File: config.mk
export PLATFORM = ihp-sg13g2
export DESIGN_NAME = bcd_seq_converter
export DESIGN_NICKNAME = d
export VERILOG_FILES = /design/src/rtl/bcd_seq_converter_pkg.sv /design/src/rtl/bcd_nibble_adj.sv /design/src/rtl/bcd_seq_converter.sv
export SDC_FILE = /design/constraint.sdc
export NUM_CORES = 1
export LEC_CHECK = 0
export BUFFER_PORTS_ARGS = -buffer_cell sg13g2_buf_4
export CAP_MARGIN = 20
export CORE_MARGIN = 25
export CORE_UTILIZATION = 50
export DETAILED_ROUTE_END_ITERATION = 6
export HOLD_SLACK_MARGIN = 0.05
export PLACE_DENSITY_LB_ADDON = 0.08
export SYNTH_ARGS = -nofsm -noshare
export SYNTH_HDL_FRONTEND = slang
export SYNTH_HIERARCHICAL = 1
export SYNTH_SLANG_ARGS = --single-unit
File: constraint.sdc
create_clock -name clk -period 2.6 [get_ports clk]
set_clock_uncertainty 0.15 [all_clocks]
set_input_delay 0.13 -clock clk [delete_from_list [all_inputs] [get_ports clk]]
set_output_delay 0.13 -clock clk [all_outputs]
set_load 0.005 [all_outputs]
File: src/rtl/bcd_seq_converter_pkg.sv
// Shared constants and FSM encoding for the sequential binary-to-BCD converter.
package bcd_seq_converter_pkg;

  localparam int unsigned BIN_W      = 8;
  localparam int unsigned BCD_DIGITS = 3;
  // Top digit only ever needs 2 bits for an 8-bit input (max 2).
  localparam int unsigned SCRATCH_W  = 4 * (BCD_DIGITS - 1) + 2;

  localparam logic [3:0] ADD3_THRESHOLD = 4'd5;

  typedef enum logic [1:0] {
    StIdle   = 2'd0,
    StShift  = 2'd1,
    StFinish = 2'd2
  } state_e;

endpackage

File: src/rtl/bcd_nibble_adj.sv
// Double-dabble correction for one BCD digit: add 3 when the digit is 5 or more.
module bcd_nibble_adj
  import bcd_seq_converter_pkg::*;
(
  input  logic [3:0] din,
  output logic [3:0] dout
);

  always_comb begin
    dout = din;
    if (din >= ADD3_THRESHOLD) begin
      dout = din + 4'd3;
    end
  end

endmodule

File: src/rtl/bcd_seq_converter.sv
// Sequential shift-add-3 binary-to-BCD converter, one result per 10 cycles.
// Optional leading-zero blank flags are enabled by defining BCD_LEADING_BLANK_EN.
module bcd_seq_converter
  import bcd_seq_converter_pkg::*;
#(
  parameter int unsigned DONE_LEVEL = 0
) (
  input  logic             clk,
  input  logic             reset,
  input  logic             start,
  input  logic [BIN_W-1:0] bin,
  output logic             busy,
  output logic             done,
  output logic [3:0]       ones,
  output logic [3:0]       tens,
  output logic [1:0]       hundreds
`ifdef BCD_LEADING_BLANK_EN
  ,
  output logic             blank_hundreds,
  output logic             blank_tens
`endif
);

  state_e               state_q, state_d;
  logic [BIN_W-1:0]     shreg_q, shreg_d;
  logic [SCRATCH_W-1:0] scratch_q, scratch_d;
  logic [2:0]           cnt_q, cnt_d;
  logic                 done_q, done_d;
  logic [3:0]           ones_q, ones_d;
  logic [3:0]           tens_q, tens_d;
  logic [1:0]           hundreds_q, hundreds_d;

  logic [4*BCD_DIGITS-1:0] scratch_pad;
  logic [4*BCD_DIGITS-1:0] adj;
  logic [2:0]              unused_adj_hi;

  // Pad the 2-bit top digit so every digit shares the same 4-bit adjuster.
  assign scratch_pad   = {{(4*BCD_DIGITS-SCRATCH_W){1'b0}}, scratch_q};
  assign unused_adj_hi = adj[4*BCD_DIGITS-1:SCRATCH_W-1];

  for (genvar d = 0; d < BCD_DIGITS; d++) begin : g_adj
    bcd_nibble_adj u_adj (
      .din  (scratch_pad[4*d +: 4]),
      .dout (adj[4*d +: 4])
    );
  end

`ifdef BCD_LEADING_BLANK_EN
  logic blank_hundreds_q, blank_hundreds_d;
  logic blank_tens_q, blank_tens_d;
`endif

  always_comb begin
    state_d    = state_q;
    shreg_d    = shreg_q;
    scratch_d  = scratch_q;
    cnt_d      = cnt_q;
    ones_d     = ones_q;
    tens_d     = tens_q;
    hundreds_d = hundreds_q;
    done_d     = (DONE_LEVEL != 0) ? done_q : 1'b0;
`ifdef BCD_LEADING_BLANK_EN
    blank_hundreds_d = blank_hundreds_q;
    blank_tens_d     = blank_tens_q;
`endif

    unique case (state_q)
      StIdle: begin
        if (start) begin
          shreg_d   = bin;
          scratch_d = '0;
          cnt_d     = 3'd0;
          state_d   = StShift;
          if (DONE_LEVEL != 0) begin
            done_d = 1'b0;
          end
        end
      end
      StShift: begin
        {scratch_d, shreg_d} = {adj[SCRATCH_W-2:0], shreg_q, 1'b0};
        cnt_d                = cnt_q + 3'd1;
        if (cnt_q == 3'd7) begin
          state_d = StFinish;
        end
      end
      StFinish: begin
        ones_d     = scratch_q[3:0];
        tens_d     = scratch_q[7:4];
        hundreds_d = scratch_q[9:8];
        done_d     = 1'b1;
        state_d    = StIdle;
`ifdef BCD_LEADING_BLANK_EN
        blank_hundreds_d = (scratch_q[9:8] == 2'd0);
        blank_tens_d     = (scratch_q[9:8] == 2'd0) && (scratch_q[7:4] == 4'd0);
`endif
      end
      default: begin
        state_d = StIdle;
      end
    endcase
  end

  always_ff @(posedge clk) begin
    if (reset) begin
      state_q    <= StIdle;
      shreg_q    <= '0;
      scratch_q  <= '0;
      cnt_q      <= 3'd0;
      done_q     <= 1'b0;
      ones_q     <= 4'd0;
      tens_q     <= 4'd0;
      hundreds_q <= 2'd0;
    end else begin
      state_q    <= state_d;
      shreg_q    <= shreg_d;
      scratch_q  <= scratch_d;
      cnt_q      <= cnt_d;
      done_q     <= done_d;
      ones_q     <= ones_d;
      tens_q     <= tens_d;
      hundreds_q <= hundreds_d;
    end
  end

`ifdef BCD_LEADING_BLANK_EN
  always_ff @(posedge clk) begin
    if (reset) begin
      blank_hundreds_q <= 1'b1;
      blank_tens_q     <= 1'b1;
    end else begin
      blank_hundreds_q <= blank_hundreds_d;
      blank_tens_q     <= blank_tens_d;
    end
  end

  assign blank_hundreds = blank_hundreds_q;
  assign blank_tens     = blank_tens_q;
`endif

  assign busy     = (state_q != StIdle);
  assign done     = done_q;
  assign ones     = ones_q;
  assign tens     = tens_q;
  assign hundreds = hundreds_q;

endmodule
## Word level (Yosys, flattened, before mapping)

Index checks and enable logic that the tools add are counted.

- Add/subtract/negate cells: 4
- $lt $le $gt $ge: 3
- Eq/ne operators: 5
- Muxes and demuxes: 13
- Reduce and logical (&&, ||, !) cells: 5

Operators by type and width:

| kind | number |
|---|---|
| $pmux W10 S2 | 1 |
| $pmux W8 S2 | 1 |
| $mux W10 | 1 |
| $add A4 B2 Y4 const B | 2 |
| $ge A4 B3 Y1 const B | 2 |
| $mux W4 | 2 |
| $mux W8 | 1 |
| $pmux W3 S2 | 1 |
| $mux W2 | 2 |
| $ne A2 B2 Y1 const B | 2 |
| $pmux W2 S2 | 1 |
| $reduce_and A2 Y1 | 2 |
| $reduce_bool A2 Y1 | 2 |
| $add A3 B1 Y3 const B | 1 |
| $eq A3 B3 Y1 const B | 1 |
| $ge A2 B3 Y1 const B | 1 |
| $mux W3 | 1 |
| $eq A2 B1 Y1 const B | 1 |
| $eq A2 B2 Y1 const B | 1 |
| $logic_not A2 Y1 | 1 |
| $mux W1 | 2 |
| $add A1 B1 Y1 const B | 1 |

- Register bits after elaboration: 34
- Input bits: 11
- Output and inout bits: 12
- Word-level logic and storage cells: 38

## Logic depth before layout (Yosys ltp)

Gate-level depths: netlist of run 1.

- Word-level depth: 3
- Depth in mapped cells: 5

## Hierarchy

Netlist of run 1, hierarchy kept.

Modules (own cells, without submodules):

| module | times used | cells an instance | area each (um^2) |
|---|---|---|---|
| bcd_seq_converter | 1 | 154 | 2801.4 |
| bcd_nibble_adj | 3 | 13 | 143.3 |

## Least setup slack after synthesis of run 1

No wires, ideal clock.

- Path kind: reg-to-reg
- Start point: register state_q[0]
- End point: register scratch_q[3]
- Arrival time: 0.631 ns
- Data required time: 2.333 ns
- Path slack: 1.703 ns
- Stages on the path, launching flop included: 6
- Buffers on the path: 1
- Clock period less this slack: 0.897 ns
- Cells stage by stage: dfrbpq_1 -> or2_1 -> a21oi_2 -> buf_8 -> and2_1 -> a21o_1

- Word-level cells in the longest chain between the ends: 3

Ends and longest elaborated chain:

| element | line | text |
|---|---|---|
| start: declaration | bcd_seq_converter.sv:24 | `state_e state_q, state_d;` |
| start signal: assignment | bcd_seq_converter.sv:105 | `state_q <= StIdle;` |
| start signal: assignment | bcd_seq_converter.sv:114 | `state_q <= state_d;` |
| $eq A2 B1 Y1 / $logic_not A2 Y1 (equally long branches) | bcd_seq_converter.sv:67 | `unique case (state_q)` |
| $reduce_bool A2 Y1 (no line) / $ne A2 B2 Y1 (equally long branches) | n/a |  |
| $reduce_and A2 Y1 (no line) | n/a |  |
| end signal: assignment | bcd_seq_converter.sv:116 | `scratch_q <= scratch_d;` |
| end: declaration | bcd_seq_converter.sv:26 | `logic [SCRATCH_W-1:0] scratch_q, scratch_d;` |

Several ways; a longest one is shown, not always the timed one.
A chain may end at the register's enable or synchronous reset.

## Final worst setup path of run 1

- Start point: register state_q[0]
- End point: output port busy

- Word-level cells in the longest chain between the ends: 1

Ends and longest elaborated chain:

| element | line | text |
|---|---|---|
| $reduce_bool A2 Y1 | bcd_seq_converter.sv:140 | `assign busy = (state_q != StIdle);` |
| end: declaration | bcd_seq_converter.sv:12 | `output logic busy,` |

Every way passes these cells.

==> results.ini, run 1 <==
[global_routing]
first_global_vias = 1410
track_usage_pct = 4.86
grt_max_degree = 9
grt_pass1_wl_um = 8770
grt_overflow = 0
antenna_found_initial = 0

[final_layout]
drive_gt1_share_pct = 14.4
nets = 271
syn_to_final_growth_pct = 26.8
design_area_um2 = 3960
diodes = 0

[floorplan]
nWellTaps = 0
start_util_pct = 52.9
die_width_um = 129
core_um2 = 5910
die_h_um = 129
die_area_um2 = 16700
io_pins = 23
num_rows = 20

[clock_tree]
path_clk_slew_ns = 0.04
clock-sinks = 34
cts_inserted_buffers = 9
clk_latency_ns = 0.22
root_buffer = buf_4
cts_buffer_depth = 2
htreeDepth = 3
cts_tree = built
post-cts-setup-buffer-count = 0

[worst_hold_path]
hold_depth = 4
hp-class = input port to register

[outcome]
status = complete, no violations

[power]
leakagePower_uw = 0.143
ir_worst_vdd_mv = 2.10
p_per_area_nw_per_um2 = 265

[synthesis]
yosysWarnings = 6
syn_inst = 183
syn_area_um2 = 3130
avgSynthCellArea_um2 = 17.1

[place]
io_buffers = 22
dp_slack_ns = 1.48
hpwl_um = 4160
post_dp_cell_area_um2 = 3670
gp_congestion = 0.472

[worst_setup_path]
worstSetupStartpointType = register
worstPathMaxFanout = 8
r2r_cells = 5
cp-end-kind = output port
path_class = register to output port
required_ns = 2.32
crit_arrival_ns = 0.94

[detailed_routing]
routed_via_density = 5.09
drt-initial-drc-count = 72
wire_per_inst_um = 20.2
via_count = 1345
antenna_left = 0
drt-total-wl_um = 5340
drc = 0
drt-pass1-iter-count = 4

[sta]
min_period_over_period_pct = 47.0
tightest_slew_ns = 0.232
fmax_ghz = 0.818
setup_violations = 0
worst_slew_margin_rel_pct = 90.8
finalSetupTns_ns = 0
fin_crit_ns = 1.22
worst_slack_ns = 1.38
hold_viol = 0
rsz0062_at_grt = no
drv_slew = 0
drv_fanout = 0

[run]
cap_violations = 0

-- power breakdown --
| group | internal [uW] | total, uW | switching, uW |
|---|---|---|---|
| Sequential | 722 | 729 | 6.41 |
| Combinational | 33.0 | 63.7 | 30.7 |
| Clock | 134 | 256 | 122 |
| Total | 889 | 1050 | 160 |
-- placed cells by master (no fill, tap or decap) --
cell,count
a21o_1,13
a21oi_1,13
a21oi_2,1
a22oi_1,3
and2_1,11
buf_1,9
buf_4,31
dfrbpq_1,34
dlygate4sd3_1,8
inv_1,11
mux2_1,11
mux2_2,2
nand2_1,24
nand2b_1,3
nand4_1,1
nor2_1,26
nor2_2,2
nor2b_1,4
nor3_1,9
nor4_1,1
o21ai_1,3
or2_1,2
or2_2,2
tiehi,34
tielo,4
xnor2_1,2
-- worst paths after layout --
check             startpoint           end  slack (ns)
hold / removal        bin[2]    shreg_q[2]        0.07
hold reg to reg      tens[1]       tens[1]        0.16
setup reg to reg  state_q[0]  scratch_q[6]        1.47
setup / recovery  state_q[0]          busy        1.38
-- through the flow --
step / hold WS (ns) / instances / total power [uW] / util [%]
final: 0.0657 / 264 / 1050 / 67.0
after global routing: 0.0516 / 264 / 1090 / 67.0
after CTS: 0.0529 / 264 / 1060 / 67.0
after detailed placement: 0.145 / 241 / 793 / 62.1
after global placement: 0.142 / 241 / 790 / 62.1
after floorplan: 0.130 / 219 / 777 / -
-- metal layers --
layer	part of all wire (%)	GRT usage (%)	vias up	wire, um
Metal5	0	0	-	0
Metal4	3.8	0.171	0	204
Metal3	39	7.11	29	2090
Metal2	57	12.9	562	3050
Metal1	-	-	754	-
-- sequential cells by signal, summed over array words and instances (netlist names) --
register and count:
cnt_q 3, done 1, hundreds 2, ones 4
scratch_q 10, shreg_q 8, state_q 2, tens 4
-- worst max-delay path: stages (launching register included) --
cell,delay (ns)
dfrbpq_1,0.24
buf_1,0.24
or2_1,0.15
buf_4,0.10
-- area by class of cell --
type,count,area (um^2)
clock buffers,9,131
flip-flops and latches,34,1670
repair buffers,39,515
inverters,5,27.2
tie cells,38,276
multi-input cells,133,1320
clock inverters,6,32.7
fillers,303,1950
-- repair_timing --
action,in CTS,in global routing
hold buffers,8,0
gates resized for setup,0,0
hold endpoints to repair,8,0
endpoints found under the setup margin,0,0
(Power assumes the default switching activity.)
==> run 2: changes to the inputs <==
- clock period: 2.6 -> 1 ns (I/O delays scaled with it)
==> run 2 against run 1 <==
Die area unchanged. Critical path depth up 1. Global-route usage about the same. Wire length up 4.6%. Worst hold slack better by 0.063 ns. Sequential share of layout area down 2.1 points. Final cell count up 4.9%. Design area up 5.5%. Combinational power rose to 3.1 times the previous value. Clock power rose to 2.6 times the previous value. Critical path type is now register to register. Largest cell class unchanged. Largest power group unchanged.
==> results.ini, run 2 (same netlist as run 1, synthesis figures left out) <==
[sta]
rsz0062_at_grt = yes
min_period_over_period_pct = 98.4
hold_ws_ns = 0.129  ; +0.0629 ns
hold_viol = 0  ; unchanged
fmax_ghz = 1.02
drv_fanout = 0  ; unchanged
worst_slew_margin_rel_pct = 93.9  ; +3.1 points
setup_violations = 0  ; unchanged
fin_crit_ns = 0.984
tightest_slew_ns = 0.153  ; -0.0787 ns
drv_slew = 0  ; unchanged

[worst_setup_path]
crit_path_max_incr_delay_ns = 0.21  ; -0.03 ns
r2r_start = state_q[1]
cpLargestDelayFamily = simple AND/OR/NAND/NOR gates
path_class = register to register
critPathSlowestCell = dfrbpq_2
crit_chain = nand2b_1 -> nor2_2 -> buf_8 -> a21o_1
worstPathMaxFanout = 6  ; -2
r2r_cells = 4  ; -1
path_buf_inv = 1  ; -1
r2r_slack_ns = 0.02  ; -1.45 ns
crit_arrival_ns = 0.94  ; about the same
rr_endpoint = scratch_q[8]
worstSetupStartpointType = register
required_ns = 0.96  ; -1.36 ns
cp-end-kind = register

[power]
leakagePower_uw = 0.135  ; -5.7%
ir_worst_vdd_mv = 9.51  ; +350%
power_uw = 2770  ; +160%
p_per_area_nw_per_um2 = 662  ; +150%

[place]
hpwl_um = 4110  ; -1.3%
post_dp_cell_area_um2 = 3750  ; +2.2%
gp_congestion = 0.474  ; +0.34%
io_buffers = 22  ; unchanged

[global_routing]
track_usage_pct = 4.90  ; +0.037 points
grt_max_degree = 9  ; unchanged
grt_overflow = 0  ; unchanged
first_global_vias = 1466  ; +4.0%
grt_pass1_wl_um = 8910  ; +1.6%
antenna_found_initial = 0  ; unchanged

[worst_hold_path]
hold_depth = 5  ; +1
hp-class = input port to register
hold-path-endpoint = state_q[0]
hold_start = start

[detailed_routing]
drt-pass1-iter-count = 4  ; unchanged
via_count = 1414  ; +5.1%
wire_per_inst_um = 20.2  ; -0.34%
drt-total-wl_um = 5590  ; +4.6%
routed_via_density = 5.10  ; +0.20%
drc = 0  ; unchanged
drt-initial-drc-count = 105  ; +46%
antenna_left = 0  ; unchanged

[clock_tree]
path_clk_slew_ns = 0.04  ; about the same
cts_inserted_buffers = 9  ; unchanged
htreeDepth = 3  ; unchanged
root_buffer = buf_4
clk_latency_ns = 0.22  ; about the same
cts_tree = built
clock-sinks = 34  ; unchanged
cts_buffer_depth = 2  ; unchanged

[run]
cap_violations = 0  ; unchanged

[final_layout]
syn_to_final_growth_pct = 33.8
nets = 284  ; +4.8%
largest_reg_flops = 10  ; unchanged
drive_gt1_share_pct = 18.1  ; +3.7 points
design_area_um2 = 4180  ; +5.5%
final_cell_mix = tiehi (34), buf_4 (33), dfrbpq_1 (32)
top_regs = scratch_q x10, shreg_q x8
diodes = 0  ; unchanged
final_common_cell = tiehi
largest_register = scratch_q

[floorplan]
die_width_um = 129  ; unchanged
io_pins = 23  ; unchanged
core_um2 = 5910  ; unchanged
die_area_um2 = 16700  ; unchanged
num_rows = 20  ; unchanged
die_h_um = 129  ; unchanged
nWellTaps = 0  ; unchanged
start_util_pct = 52.9  ; unchanged

[outcome]
status = complete, no violations

[run 2: what timing repair did]
item / CTS / global route
setup buffers: 0 / 3
pin swaps: 1 / 4
hold endpoints to repair: 20 / 0
hold buffers: 10 / 0
endpoints found under the setup margin: 19 / 29
gates resized for setup: 4 / 11
cloned: 0 / 0
[run 2: how the worst max path moves through the flow]
stage / from / end / slack (ns) / cells after the start
6_report: state_q[1] / scratch_q[8] / 0.02 / 4
2_1_floorplan: state_q[0] / scratch_q[3] / 0.10 / 5
3_3_place_gp: state_q[0] / shreg_q[6] / 0.007 / 4
5_1_grt: state_q[1] / scratch_q[8] / -0.04 / 4
3_5_place_dp: state_q[0] / shreg_q[3] / -0.02 / 4
4_1_cts: state_q[0] / scratch_q[8] / 0.001 / 5
[run 2: worst register-to-register path, stage by stage, from the launching register on]
cell and delay [ns]:
dfrbpq_2 0.21, nand2b_1 0.13, nor2_2 0.16, buf_8 0.12, a21o_1 0.10
[run 2: area by class of cell]
class                   instances  area (um^2)
clock inverters                 6         32.7
multi-input cells             133         1320
fillers                       283         1730
repair buffers                 52          726
flip-flops and latches         34         1670
tie cells                      38          276
inverters                       5         29.0
clock buffers                   9          131
[run 2: where the power goes]
part | internal [uW] | total [uW] | switching, uW
combinational | 109 | 198 | 89.1
sequential | 1880 | 1900 | 16.1
clock | 347 | 677 | 330
total | 2340 | 2770 | 435
[run 2: layer usage]
metal	routed length (um)	up-vias	GRT usage, %
Metal5	0	-	0
Metal4	128	0	0.0285
Metal3	2100	33	7.18
Metal2	3360	601	13.1
Metal1	-	780	-
[run 2: per-stage QoR]
step | util (%) | worst slack, ns | TNS [ns] | std cells
floorplan | - | 0.103 | 0 | 219
global placement | 63.4 | 0.00694 | 0 | 249
detailed placement | 63.4 | -0.0202 | -0.0681 | 249
CTS | 69.0 | 0.00139 | 0 | 274
global route | 70.7 | -0.0441 | -0.433 | 277
finish | 70.7 | 0.0164 | 0 | 277
